[src/rtl/pipe_stage_skid_reg_pkg.sv]
// ---------------------------------------------------------------------------
// pipe_stage_skid_reg_pkg
// Shared definitions for the handshaked pipeline stage register.
//   DEF_PC_W / DEF_INSTR_W : default field widths of the stage payload
//   DEF_NOP_INSTR          : bubble instruction loaded on reset/flush
//   stage_payload_t        : {pc, instr} payload at default widths
//   occ_state_t            : occupancy of the 2-entry stage (EMPTY/ONE/TWO)
// ---------------------------------------------------------------------------
package pipe_stage_skid_reg_pkg;

    localparam int          DEF_PC_W      = 32;
    localparam int          DEF_INSTR_W   = 32;
    localparam logic [31:0] DEF_NOP_INSTR = 32'h0000_0000;

    typedef struct packed {
        logic [DEF_PC_W-1:0]    pc;
        logic [DEF_INSTR_W-1:0] instr;
    } stage_payload_t;

    typedef enum logic [1:0] {
        OCC_EMPTY = 2'd0,
        OCC_ONE   = 2'd1,
        OCC_TWO   = 2'd2
    } occ_state_t;

endpackage

[src/rtl/pipe_stage_skid_reg_if.sv]
// ---------------------------------------------------------------------------
// pipe_stage_skid_reg_if
// Handshake bundle around one pipeline stage register.
//   in_valid/in_ready/in_pc/in_instr     : upstream side (into the stage)
//   out_valid/out_ready/out_pc/out_instr : downstream side (out of the stage)
// Modports:
//   slave  : the stage register itself
//   master : the surrounding environment (upstream producer + downstream consumer)
// ---------------------------------------------------------------------------
interface pipe_stage_skid_reg_if #(
    parameter int PC_W    = 32,
    parameter int INSTR_W = 32
);
    logic               in_valid;
    logic               in_ready;
    logic [PC_W-1:0]    in_pc;
    logic [INSTR_W-1:0] in_instr;
    logic               out_valid;
    logic               out_ready;
    logic [PC_W-1:0]    out_pc;
    logic [INSTR_W-1:0] out_instr;

    modport slave (
        input  in_valid, in_pc, in_instr, out_ready,
        output in_ready, out_valid, out_pc, out_instr
    );

    modport master (
        output in_valid, in_pc, in_instr, out_ready,
        input  in_ready, out_valid, out_pc, out_instr
    );
endinterface

[src/rtl/pipe_stage_skid_reg_entry.sv]
// ---------------------------------------------------------------------------
// pipe_skid_entry
// One payload register with a valid bit, used for both the main and the
// skid slot of the stage.
//   clk        : clock
//   rst        : synchronous reset, active-low
//   i_clear    : drop contents -> valid=0, data=CLEAR_VAL (bubble)
//   i_load     : capture i_data this cycle
//   i_valid_d  : next value of the valid bit (ignored on clear)
//   i_data     : payload to capture
//   o_valid    : registered valid
//   o_data     : registered payload
// ---------------------------------------------------------------------------
module pipe_skid_entry
    import pipe_stage_skid_reg_pkg::*;
#(
    parameter int           W         = DEF_PC_W + DEF_INSTR_W,
    parameter logic [W-1:0] CLEAR_VAL = '0
) (
    input  logic         clk,
    input  logic         rst,
    input  logic         i_clear,
    input  logic         i_load,
    input  logic         i_valid_d,
    input  logic [W-1:0] i_data,
    output logic         o_valid,
    output logic [W-1:0] o_data
);

    logic         r_valid;
    logic [W-1:0] r_data;

    always_ff @(posedge clk) begin
        if (!rst) begin
            r_valid <= 1'b0;
            r_data  <= CLEAR_VAL;
        end else if (i_clear) begin
            r_valid <= 1'b0;
            r_data  <= CLEAR_VAL;
        end else begin
            r_valid <= i_valid_d;
            if (i_load) begin
                r_data <= i_data;
            end
        end
    end

    assign o_valid = r_valid;
    assign o_data  = r_data;

endmodule

[src/rtl/pipe_stage_skid_reg.sv]
// ---------------------------------------------------------------------------
// pipe_stage_skid_reg
// Pipeline stage register carrying {PC, instruction} with a valid/ready
// handshake. A main + skid entry pair sustains one transfer per cycle while
// in_ready stays a registered signal (it only depends on the skid entry
// being empty, gated by freeze/flush).
//
// Ports:
//   clk        : clock, all logic on posedge
//   rst        : synchronous reset, active-low
//   freeze     : stall, no handshake completes, state/data hold
//   flush      : drop both entries, output data returns to the bubble
//   bus        : handshake bundle (slave modport), see pipe_stage_skid_reg_if
//   stall_cnt  : stall cycle counter   (PIPE_STAGE_PERF_EN only)
//   flush_cnt  : flush cycle counter   (PIPE_STAGE_PERF_EN only)
//
// Build option:
//   PIPE_STAGE_PERF_EN : adds saturating stall_cnt / flush_cnt counters.
//
// Priority: rst > flush > freeze > handshake.
// ---------------------------------------------------------------------------
module pipe_stage_skid_reg
    import pipe_stage_skid_reg_pkg::*;
#(
    parameter int                 PC_W      = DEF_PC_W,
    parameter int                 INSTR_W   = DEF_INSTR_W,
    parameter logic [INSTR_W-1:0] NOP_INSTR = INSTR_W'(DEF_NOP_INSTR),
    parameter int                 CNT_W     = 16
) (
    input  logic                  clk,
    input  logic                  rst,
    input  logic                  freeze,
    input  logic                  flush,
`ifdef PIPE_STAGE_PERF_EN
    pipe_stage_skid_reg_if.slave  bus,
    output logic [CNT_W-1:0]      stall_cnt,
    output logic [CNT_W-1:0]      flush_cnt
`else
    pipe_stage_skid_reg_if.slave  bus
`endif
);

    localparam int                 PAY_W  = PC_W + INSTR_W;
    localparam logic [PAY_W-1:0]   BUBBLE = {{PC_W{1'b0}}, NOP_INSTR};

    occ_state_t       r_state;
    occ_state_t       w_state_next;
    logic             r_rst_done;

    logic             w_accept;
    logic             w_emit;
    logic             w_clear;
    logic             w_main_load;
    logic             w_main_from_skid;
    logic             w_skid_load;

    logic             w_main_v;
    logic             w_skid_v;
    logic [PAY_W-1:0] w_main_data;
    logic [PAY_W-1:0] w_skid_data;
    logic [PAY_W-1:0] w_in_data;
    logic [PAY_W-1:0] w_main_d;

    // ---------------------------------------------------------------------
    // Handshake. in_ready comes straight from registers (skid valid and the
    // out-of-reset flag) plus the freeze/flush controls, so no combinational
    // path runs from out_ready back to in_ready.
    // ---------------------------------------------------------------------
    assign bus.in_ready  = r_rst_done & ~w_skid_v & ~freeze & ~flush;
    assign bus.out_valid = w_main_v & ~freeze;
    assign bus.out_pc    = w_main_data[PAY_W-1:INSTR_W];
    assign bus.out_instr = w_main_data[INSTR_W-1:0];

    assign w_accept  = bus.in_valid & bus.in_ready;
    assign w_emit    = bus.out_valid & bus.out_ready;
    assign w_in_data = {bus.in_pc, bus.in_instr};

    // Keeps in_ready low for the whole reset cycle.
    always_ff @(posedge clk) begin
        if (!rst) begin
            r_rst_done <= 1'b0;
        end else begin
            r_rst_done <= 1'b1;
        end
    end

    // ---------------------------------------------------------------------
    // Occupancy FSM
    // ---------------------------------------------------------------------
    always_ff @(posedge clk) begin
        if (!rst) begin
            r_state <= OCC_EMPTY;
        end else begin
            r_state <= w_state_next;
        end
    end

    always_comb begin
        w_state_next     = r_state;
        w_clear          = 1'b0;
        w_main_load      = 1'b0;
        w_main_from_skid = 1'b0;
        w_skid_load      = 1'b0;

        if (flush) begin
            w_clear      = 1'b1;
            w_state_next = OCC_EMPTY;
        end else begin
            // freeze needs no branch: it already forces accept/emit low.
            unique case (r_state)
                OCC_EMPTY: begin
                    if (w_accept) begin
                        w_main_load  = 1'b1;
                        w_state_next = OCC_ONE;
                    end
                end
                OCC_ONE: begin
                    if (w_accept && w_emit) begin
                        w_main_load  = 1'b1;
                    end else if (w_emit) begin
                        w_state_next = OCC_EMPTY;
                    end else if (w_accept) begin
                        // Main is stalled: park the new item in the skid slot.
                        w_skid_load  = 1'b1;
                        w_state_next = OCC_TWO;
                    end
                end
                OCC_TWO: begin
                    // in_ready is low here, so only the drain can happen.
                    if (w_emit) begin
                        w_main_from_skid = 1'b1;
                        w_state_next     = OCC_ONE;
                    end
                end
                default: begin
                    w_state_next = OCC_EMPTY;
                end
            endcase
        end
    end

    assign w_main_d = w_main_from_skid ? w_skid_data : w_in_data;

    // ---------------------------------------------------------------------
    // Storage entries
    // ---------------------------------------------------------------------
    pipe_skid_entry #(
        .W         (PAY_W),
        .CLEAR_VAL (BUBBLE)
    ) u_main (
        .clk       (clk),
        .rst       (rst),
        .i_clear   (w_clear),
        .i_load    (w_main_load | w_main_from_skid),
        .i_valid_d (w_state_next != OCC_EMPTY),
        .i_data    (w_main_d),
        .o_valid   (w_main_v),
        .o_data    (w_main_data)
    );

    pipe_skid_entry #(
        .W         (PAY_W),
        .CLEAR_VAL (BUBBLE)
    ) u_skid (
        .clk       (clk),
        .rst       (rst),
        .i_clear   (w_clear),
        .i_load    (w_skid_load),
        .i_valid_d (w_state_next == OCC_TWO),
        .i_data    (w_in_data),
        .o_valid   (w_skid_v),
        .o_data    (w_skid_data)
    );

`ifdef PIPE_STAGE_PERF_EN
    // ---------------------------------------------------------------------
    // Saturating performance counters: [0] stall cycles, [1] flush cycles.
    // A stall is either an explicit freeze or a held output nobody takes.
    // ---------------------------------------------------------------------
    logic [1:0]       w_cnt_inc;
    logic [CNT_W-1:0] r_cnt [2];

    assign w_cnt_inc[0] = (w_main_v & ~bus.out_ready) | freeze;
    assign w_cnt_inc[1] = flush;

    genvar gi;
    generate
        for (gi = 0; gi < 2; gi++) begin : g_perf_cnt
            always_ff @(posedge clk) begin
                if (!rst) begin
                    r_cnt[gi] <= '0;
                end else if (w_cnt_inc[gi] && (r_cnt[gi] != {CNT_W{1'b1}})) begin
                    r_cnt[gi] <= r_cnt[gi] + 1'b1;
                end
            end
        end
    endgenerate

    assign stall_cnt = r_cnt[0];
    assign flush_cnt = r_cnt[1];
`endif

endmodule

[src/flat_wrapper.sv]
// flat-port wrapper written by rule: the top's interface ports become plain ports
module pipe_stage_skid_reg_flat import pipe_stage_skid_reg_pkg::*;
#(
    parameter int                 PC_W      = DEF_PC_W,
    parameter int                 INSTR_W   = DEF_INSTR_W,
    parameter logic [INSTR_W-1:0] NOP_INSTR = INSTR_W'(DEF_NOP_INSTR),
    parameter int                 CNT_W     = 16
)
  (clk, rst, freeze, flush, bus_in_valid, bus_in_pc, bus_in_instr, bus_out_ready, bus_in_ready, bus_out_valid, bus_out_pc, bus_out_instr);
  pipe_stage_skid_reg_if #(.PC_W(PC_W), .INSTR_W(INSTR_W)) bus_i ();
  input  logic clk;
  input  logic rst;
  input  logic freeze;
  input  logic flush;
  input wire logic [$bits(bus_i.in_valid)-1:0] bus_in_valid;
  input wire logic [$bits(bus_i.in_pc)-1:0] bus_in_pc;
  input wire logic [$bits(bus_i.in_instr)-1:0] bus_in_instr;
  input wire logic [$bits(bus_i.out_ready)-1:0] bus_out_ready;
  output wire logic [$bits(bus_i.in_ready)-1:0] bus_in_ready;
  output wire logic [$bits(bus_i.out_valid)-1:0] bus_out_valid;
  output wire logic [$bits(bus_i.out_pc)-1:0] bus_out_pc;
  output wire logic [$bits(bus_i.out_instr)-1:0] bus_out_instr;
  assign bus_i.in_valid = bus_in_valid;
  assign bus_i.in_pc = bus_in_pc;
  assign bus_i.in_instr = bus_in_instr;
  assign bus_i.out_ready = bus_out_ready;
  assign bus_in_ready = bus_i.in_ready;
  assign bus_out_valid = bus_i.out_valid;
  assign bus_out_pc = bus_i.out_pc;
  assign bus_out_instr = bus_i.out_instr;
  pipe_stage_skid_reg #(.PC_W(PC_W), .INSTR_W(INSTR_W), .NOP_INSTR(NOP_INSTR), .CNT_W(CNT_W)) u_core (.clk(clk), .rst(rst), .freeze(freeze), .flush(flush), .bus(bus_i));
endmodule
[config.mk]
export PLATFORM = asap7
export DESIGN_NAME = pipe_stage_skid_reg_flat
export DESIGN_NICKNAME = d
export VERILOG_FILES = /design/src/rtl/pipe_stage_skid_reg_pkg.sv /design/src/rtl/pipe_stage_skid_reg_if.sv /design/src/rtl/pipe_stage_skid_reg_entry.sv /design/src/rtl/pipe_stage_skid_reg.sv /design/src/flat_wrapper.sv
export SDC_FILE = /design/constraint.sdc
export NUM_CORES = 1
export LEC_CHECK = 0
export ABC_AREA = 1
export ABC_CLOCK_PERIOD_IN_PS = 300
export BUFFER_PORTS_ARGS = -buffer_cell BUFx2_ASAP7_75t_R
export CORE_ASPECT_RATIO = 0.9
export CORE_MARGIN = 2.5
export CORE_UTILIZATION = 40
export CORNER = TC
export CTS_BUF_LIST = BUFx4_ASAP7_75t_R BUFx8_ASAP7_75t_R
export DETAILED_ROUTE_END_ITERATION = 6
export GPL_ROUTABILITY_DRIVEN = 0
export PLACE_DENSITY = 0.67
export SYNTH_ARGS = -nofsm -noshare
export SYNTH_HDL_FRONTEND = slang
export SYNTH_HIERARCHICAL = 1
export SYNTH_MINIMUM_KEEP_SIZE = 0
export SYNTH_SLANG_ARGS = --single-unit
[constraint.sdc]
# times in ps, capacitances in fF
create_clock -name clk -period 300 [get_ports clk]
set_input_delay 30 -clock clk [delete_from_list [all_inputs] [get_ports clk]]
set_output_delay 30 -clock clk [all_outputs]
set_load 5 [all_outputs]
# == Word level (Yosys, flattened, before mapping) ==
# Index checks and enable logic that the tools add are counted.
# word_totals
register_bits,133
in_bits,70
output_inout_bits,66
wordCells,45
# op_classes
n_eq_ne,3
n_mux,21
bitwise_logic,11
n_reduce_logical,4
# ops
cell,count
$mux 64,1
$mux 1,12
$mux 2,6
$and 1x1->1,6
$pmux 2 s3,1
$eq 2x2->1 const B,2
$not 1->1,4
$eq 2x1->1 const B,1
$logic_not 2->1,1
$pmux 1 s2,1
$reduce_bool 2->1,1
$reduce_or 2->1,1
$logic_and 1x1->1,1
$or 1x1->1,1

# == Longest topological paths before layout ==
# Gate-level depths: netlist of the first run.
# logic_depth
ltp_word,11
ltp_mapped,13
ltp_nobuf,10

# == Cells and area by module ==
# Netlist of the first run, hierarchy kept.
# modules_own_cells
mod,n_inst,cells_each,area_each_um2,seq_area_each_um2
pipe_skid_entry,2,346,45.256,18.954
pipe_stage_skid_reg,1,246,24.494,0.875

# == Worst setup path after synthesis of the first run ==
# OpenSTA, ideal clock, no wires.
# synth_path
path_type,register -> register
from,register u_core.u_main.r_valid (netlist: u_core/u_main/o_valid)
to,register u_core.u_main.r_data[23] (netlist: u_core/u_main/o_data[23])
setup_ps,20.7
arrival_ps,307.4
required_time_ps,279.3
setup_slack_ps,-28.1
path_stages_with_launch,14
n_path_buf,5
period_less_slack_ps,328.1
cell_sequence,DFFHQNx1 > INVx1 > INVx2 > NOR2x2 > NAND3x2 > OR2x2 > BUFx6f > BUFx12f > BUFx12f > NAND2x1 > BUFx12f > BUFx12f > NAND2x1 > AOI21x1
# synth_between
elab_chain_cells,7
elab_cells_between_ends,11
classes_between,mux (7); bitwise (3); reduce/logical (1)
# synth_lines
element,line,rtl
from (decl),pipe_stage_skid_reg_entry.sv:30,logic r_valid;
from (signal assigned),pipe_stage_skid_reg_entry.sv:41,r_valid <= i_valid_d;
$and 1x1->1 *,pipe_stage_skid_reg.sv:70,assign bus.out_valid = w_main_v & ~freeze;
net bus_out_valid,flat_wrapper.sv:20,output wire logic [$bits(bus_i.out_valid)-1:0] bus_out_valid;
$and 1x1->1 *,pipe_stage_skid_reg.sv:75,assign w_emit = bus.out_valid & bus.out_ready;
$logic_and 1x1->1,pipe_stage_skid_reg.sv:118,if (w_accept && w_emit) begin
$mux 1,pipe_stage_skid_reg.sv:118,
$pmux 1 s2,pipe_stage_skid_reg.sv:110,unique case (r_state)
$mux 1,pipe_stage_skid_reg.sv:105,if (flush) begin
$or 1x1->1,pipe_stage_skid_reg.sv:154,".i_load (w_main_load | w_main_from_skid),"
to (signal assigned),pipe_stage_skid_reg_entry.sv:43,r_data <= i_data;
to (decl),pipe_stage_skid_reg_entry.sv:31,logic [W-1:0] r_data;
# The timed path passes the listed nets; every way through them passes the cells marked *.
# A chain may end at the register's enable or synchronous reset.

# == Final worst setup path of the first run ==
# layout_path
from,register u_core.u_main.r_valid (netlist: u_core/u_main/o_valid)
to,register u_core.u_skid.r_data[21] (netlist: u_core/u_skid/o_data[21])
# layout_between
elab_chain_cells,6
elab_cells_between_ends,7
classes_between,mux (4); bitwise (2); reduce/logical (1)
# layout_lines
element,line,rtl
$and 1x1->1 *,pipe_stage_skid_reg.sv:70,
$and 1x1->1 *,pipe_stage_skid_reg.sv:75,
$mux 1 / $logic_and 1x1->1 (equally long branches),"pipe_stage_skid_reg.sv:120, pipe_stage_skid_reg.sv:118",
$mux 1 *,pipe_stage_skid_reg.sv:118,
$mux 1 *,pipe_stage_skid_reg.sv:110,
$mux 1 *,pipe_stage_skid_reg.sv:105,
net u_core.w_skid_load,pipe_stage_skid_reg.sv:55,logic w_skid_load;
to (signal assigned),pipe_stage_skid_reg_entry.sv:43,
to (decl),pipe_stage_skid_reg_entry.sv:31,
# Marked as above.

==> flow_metrics.env, run 1 <==
export IMPL_critPathMaxFanout=41
export IMPL_yosys_area_share_adder_pct=0
export IMPL_cap_violations=0
export IMPL_vias=7689
export IMPL_synthFlopType="DFFHQNx1"
export IMPL_wl_m3_mm=1.05
export IMPL_fin_crit_sh_pct=96.4
export IMPL_cts_tree="built"
export IMPL_die_w_um=22.9
export IMPL_via_per_inst=5.75
export IMPL_grt_overflow_total=0
export IMPL_drive_gt1_share_pct=31.1
export IMPL_fp_dieH_um=21.1
export IMPL_crit_type="reg2reg"
export IMPL_setup_tns_ps=0
export IMPL_ant_nets=0
export IMPL_synth_seq_cells=133
export IMPL_power_density_nw_per_um2=8130
export IMPL_dpl_cell_area_um2=121
export IMPL_synth_area_um2=115
export IMPL_synth_compound_area_share_pct=20.0
export IMPL_fp_row_count=58
export IMPL_top_layer_used="M5"
export IMPL_layout_common_cells="NAND2x1 (294), BUFx2 (269), INVx1 (203), DFFHQNx1 (133), AOI21x1 (129)"
export IMPL_ctsHtreeMaxLevel=4
export IMPL_cts_buffer_depth=2
export IMPL_fin_nets=1279
export IMPL_clk_latency_ps=79
export IMPL_grt_pass1_vias=7457
export IMPL_rsz0062_at_grt="no"
export IMPL_area_growth_pct=17.8
export IMPL_setup_slack_ps=10.7
export IMPL_postCtsSetupBuffers=0
export IMPL_grt_pass1_wl_mm=3.73
export IMPL_synthSimpleGateAreaFrac_pct=28.1
export IMPL_synth_comb_area_leader="simple AND/OR/NAND/NOR gates"
export IMPL_synth_warnings=35
export IMPL_start_util_pct=41.2
export IMPL_min_delay_path_class="in2reg"
export IMPL_avgSynthCellArea_um2=0.123
export IMPL_synth_fp_nets=1008
export IMPL_dp_hpwl_mm=1.74
export IMPL_yosysTopAreaCell="DFFHQNx1"
export IMPL_grt_usage_pct=6.04
export IMPL_post_place_ws_ps=14.3
export IMPL_worst_ir_drop_vdd_v=0.00262
export IMPL_finish_instance_area_um2=136
export IMPL_max_clock_freq_ghz=3.46
export IMPL_cp_end_kind="flip-flop"
export IMPL_synth_cell_types=20
export IMPL_wl_per_cell_um=1.74
export IMPL_cts_clk_slew_worst_paths_ps=16
export IMPL_hold_violations=0
export IMPL_hold_slack_ps=3.41
export IMPL_ios=136
export IMPL_final_common_cell="NAND2x1"
export IMPL_start_kind="flip-flop"
export IMPL_fin_crit_ps=289
export IMPL_grt_max_degree=42
export IMPL_crit_arrival_ps=353
export IMPL_io_buffers=135
export IMPL_async_reset_ff_share_pct=0
export IMPL_drtPass1Iterations=2
export IMPL_setup_viol=0
export IMPL_synthXorXnorAreaFrac_pct=0
export IMPL_fp_dieArea_um2=482
export IMPL_drv_slew=0
export IMPL_ys_seq_area_share_pct=33.7
export IMPL_leakagePower_uw=0.125
export IMPL_tritoncts_num_buffers=17
export IMPL_max_slew_margin_rel_pct=59.1
export IMPL_fillers=1475
export IMPL_core_area_um2=279
export IMPL_drt_m2_wl_um=967
export IMPL_crit_required_ps=364
export IMPL_clock_root_buffer="BUFx4"
export IMPL_netlist_area_leader_share_pct=33.7
export IMPL_drt_wl_total_mm=2.32
export IMPL_clock_sinks=133
export IMPL_antennaDiodeCount=0
export IMPL_total_power_uw=1100
export IMPL_syn_inst=938
export IMPL_outcome="completed"
export IMPL_ys_top_cells_by_area="DFFHQNx1 (34%), NAND2x1 (22%), AOI21x1 (13%)"
export IMPL_route_m4_wl_um=202
export IMPL_drt_initial_drc_count=89
export IMPL_finClkSkew_ps=4.71
export IMPL_tightestPinTransition_ps=131
export IMPL_drc=0
[power by group]
| part | total [uW] | internal, uW | switching, uW | leakage [uW] |
|---|---|---|---|---|
| sequential | 530 | 529 | 0.698 | 0.0291 |
| clock | 440 | 235 | 205 | 0.00547 |
| combinational | 131 | 59.1 | 71.7 | 0.0906 |
[routing by layer]
metal | vias up | GRT usage, %
M1 | 3304 | -
M2 | 3992 | 13.3
M3 | 294 | 11.3
M4 | 99 | 2.93
M5 | 0 | 2.00
M6 | 0 | 0
M7 | - | 0
[layout make-up]
class	instances	area (um2)	share of cell area, %
clock inverter	9	0.656	0.484
clock buffer	22	3.56	2.63
multi-input combinational	541	55.4	40.9
tap	116	3.38	2.50
timing repair buffer	307	24.5	18.0
inverter	209	9.32	6.87
sequential	133	38.8	28.6
[cells in the mapped netlist, types with 2 or more instances]
cell type,count
INVx2,3
OAI21x1,67
DFFHQNx1,133
INVx5,2
NAND2x1,295
BUFx12f,34
AND3x1,3
INVx1,204
NAND2x2,32
NOR2x1,9
BUFx4f,11
BUFx6f,9
AOI21x1,129
[stage by stage]
stage	utilization, %	instances
global route	48.6	1337
global placement	43.5	1172
floorplan	-	938
detailed placement	43.5	1172
finish	48.6	1337
CTS	48.5	1337
[state kept, by name (all words and copies together) (netlist names)]
name / cells
u_core/r_state: 2
u_core/u_main/o_valid: 1
u_core/u_skid/o_valid: 1
u_core/u_skid/o_data: 64
u_core/r_rst_done: 1
u_core/u_main/o_data: 64
[repair_timing]
action | in CTS | in global routing
endpoints found under the setup margin | 0 | 19
hold buffers | 134 | 0
resized for setup | 0 | 2
hold endpoints to repair | 133 | 0
[final timing paths]
check	from	end	slack, ps	cells past startpoint
setup reg to reg	u_core/u_main/o_valid	u_core/u_skid/o_data[21]	11	8
hold / removal	bus_out_ready	u_core/r_state[0]	3	5
hold reg to reg	u_core/u_main/o_data[24]	u_core/u_main/o_data[24]	65	3
setup / recovery	u_core/u_main/o_valid	u_core/u_skid/o_data[21]	11	8
[kinds of logic (layout without fill, tap and decap cells)]
group,count (synthesis),in the layout
buffers and inverters,264,547
AND/OR/NAND/NOR,344,344
AO/OA/AOI/OAI,197,197
flip-flops,133,133
[worst max-delay path: stages (launching register included)]
cell	delay [ps]
DFFHQNx1	55
INVx2	12
NAND2x1	19
NOR2x1	15
NOR2x1	16
AND3x1	45
BUFx10	40
NAND2x1	22
AOI21x1	14
(Power assumes the default switching activity.)
==> run 2: changes to the inputs <==
--- a/config.mk
+++ b/config.mk
@@ -10,12 +10,13 @@
 export BUFFER_PORTS_ARGS = -buffer_cell BUFx2_ASAP7_75t_R
 export CORE_ASPECT_RATIO = 0.9
 export CORE_MARGIN = 2.5
-export CORE_UTILIZATION = 40
+export CORE_UTILIZATION = 53
 export CORNER = TC
-export CTS_BUF_LIST = BUFx4_ASAP7_75t_R BUFx8_ASAP7_75t_R
+export CTS_BUF_LIST = BUFx16f_ASAP7_75t_R
 export DETAILED_ROUTE_END_ITERATION = 6
 export GPL_ROUTABILITY_DRIVEN = 0
-export PLACE_DENSITY = 0.67
+export PLACE_DENSITY = 0.83
+export SKIP_LAST_GASP = 1
 export SYNTH_ARGS = -nofsm -noshare
 export SYNTH_HDL_FRONTEND = slang
 export SYNTH_HIERARCHICAL = 1
==> run 2 against run 1 <==
Largest cell class unchanged. Cell area decreased by 2.1%. Register-to-register slack gained 4 ps. Die area fell by 19%. Clock power rose by 60%. Clock skew grew 3.1 ps. Critical endpoint is now u_core/u_skid/o_data[27].
==> flow_metrics.env, run 2 (same netlist as run 1, synthesis figures left out) <==
export IMPL_outcome="completed"
export IMPL_cts_clk_slew_worst_paths_ps=11
export IMPL_dp_cells=1146
export IMPL_hold_violations=0
export IMPL_clk_latency_ps=60
export IMPL_timing_rr_end="u_core/u_skid/o_data[27]"
export IMPL_ant_nets=0
export IMPL_post_place_ws_ps=21.8
export IMPL_min_delay_start="bus_in_pc[2]"
export IMPL_grt_usage_pct=6.64
export IMPL_vias=7428
export IMPL_grt_max_degree=65
export IMPL_drtPass1Iterations=4
export IMPL_grt_overflow_total=0
export IMPL_crit_type="reg2reg"
export IMPL_tritoncts_num_buffers=17
export IMPL_cp_end_kind="flip-flop"
export IMPL_max_clock_freq_ghz=3.50
export IMPL_drt_initial_drc_count=129
export IMPL_ios=136
export IMPL_crit_arrival_ps=322
export IMPL_drive_gt1_share_pct=26.6
export IMPL_grtUsagem4_pct=2.46
export IMPL_fp_dieH_um=19.0
export IMPL_die_w_um=20.5
export IMPL_hold_end="u_core/u_skid/o_data[34]"
export IMPL_power_density_nw_per_um2=10200
export IMPL_fin_nets=1197
export IMPL_start_kind="flip-flop"
export IMPL_gr_usage_m2_pct=14.5
export IMPL_ctsHtreeMaxLevel=4
export IMPL_area_growth_pct=15.4
export IMPL_drc=0
export IMPL_cap_violations=0
export IMPL_clock_sinks=133
export IMPL_layout_common_cells="NAND2x1 (289), INVx1 (204), BUFx2 (198), DFFHQNx1 (133), AOI21x1 (129)"
export IMPL_fp_row_count=51
export IMPL_finClkSkew_ps=7.82
export IMPL_antennaDiodeCount=0
export IMPL_leakagePower_uw=0.126
export IMPL_tightestPinTransition_ps=140
export IMPL_setup_slack_ps=14.4
export IMPL_fin_crit_sh_pct=95.2
export IMPL_hold_depth=3
export IMPL_io_buffers=135
export IMPL_start_util_pct=54.1
export IMPL_reg2reg_from="u_core/u_skid/o_valid"
export IMPL_drv_slew=0
export IMPL_core_area_um2=213
export IMPL_via_per_inst=5.98
export IMPL_grt_pass1_vias=7127
export IMPL_crit_required_ps=336
export IMPL_rr_worst_depth=8
export IMPL_r2r_slack_ps=14
export IMPL_use_m3_pct=13.1
export IMPL_fin_crit_ps=286
export IMPL_cts_buffer_depth=2
export IMPL_fp_dieArea_um2=389
export IMPL_final_common_cell="NAND2x1"
export IMPL_critPathMaxFanout=64
export IMPL_clock_root_buffer="BUFx16f"
export IMPL_cts_tree="built"
export IMPL_min_delay_path_class="in2reg"
export IMPL_setup_tns_ps=0
export IMPL_wl_per_cell_um=1.71
export IMPL_hold_slack_ps=3.35
export IMPL_max_slew_margin_rel_pct=56.3
export IMPL_grt_pass1_wl_mm=3.42
export IMPL_fin_util_pct=62.4
export IMPL_setup_viol=0
export IMPL_busiest_layer="M2"
export IMPL_dp_hpwl_mm=1.55
export IMPL_drt_wl_total_mm=2.13
export IMPL_postCtsSetupBuffers=0
export IMPL_rsz0062_at_grt="no"
export IMPL_final_cells=1242
export IMPL_worst_ir_drop_vdd_v=0.00671
-- run 2: cell types whose count changed in the layout (fill, tap and decap cells not counted), sizes merged --
| cell | change |
|---|---|
| INV | +4 |
| BUF | -85 |
-- run 2: per-layer routing --
| layer | part of all wire [%] | wire (um) | vias up |
|---|---|---|---|
| M1 | - | - | 3141 |
| M2 | 40 | 857 | 3905 |
| M3 | 48 | 1010 | 297 |
| M4 | 7.7 | 164 | 85 |
| M5 | 4.3 | 92 | 0 |
| M6 | 0 | 0 | 0 |
| M7 | 0 | 0 | - |
-- run 2: how the worst max path moves through the flow --
| stage | start | endpoint | slack, ps | depth (start not counted) |
|---|---|---|---|---|
| after floorplan | u_core/u_main/o_valid | u_core/u_main/o_data[23] | -10 | 13 |
| after CTS | u_core/u_main/o_valid | u_core/u_main/o_data[21] | 16 | 9 |
| after detailed placement | u_core/u_main/o_valid | u_core/u_main/o_data[21] | 22 | 10 |
| final | u_core/u_skid/o_valid | u_core/u_skid/o_data[27] | 14 | 8 |
| after global placement | u_core/u_main/o_valid | u_core/u_main/o_data[29] | 26 | 9 |
| after global routing | u_core/u_main/o_valid | u_core/u_main/o_data[21] | 6 | 10 |
-- run 2: worst max-delay path, stage by stage, from the launching register on --
cell and delay (ps):
DFFHQNx1 49, INVx1 11, NOR2x1 17, NAND2x1 16, NOR2x1 21, AND3x1 49, BUFx24 47, NAND2x1 19
AOI21x1 14
-- run 2: timing repair --
item,CTS,global route
gates resized for setup,0,7
endpoints found under the hold margin,63,0
endpoints found under the setup margin,0,81
hold buffers,63,0
-- run 2: where the power goes --
group	switching, uW	internal (uW)	leakage [uW]
sequential	0.698	534	0.0291
combinational	66.8	45.6	0.0866
clock	256	447	0.0107
total	323	1030	0.126
-- run 2: stage by stage --
step	cell area, um2	total power [uW]
6_report	133	1350
5_1_grt	133	1380
4_1_cts	132	1360
3_5_place_dp	120	646
3_3_place_gp	120	645
2_1_floorplan	115	627
-- run 2: layout make-up --
type | instances | area, um2
fillers | 1089 | 80.0
multi-input cells | 541 | 55.8
flip-flops and latches | 133 | 38.8
repair buffers | 225 | 18.8
inverters | 209 | 9.32
clock buffers | 19 | 6.09
well taps | 102 | 2.97
clock inverters | 13 | 0.948
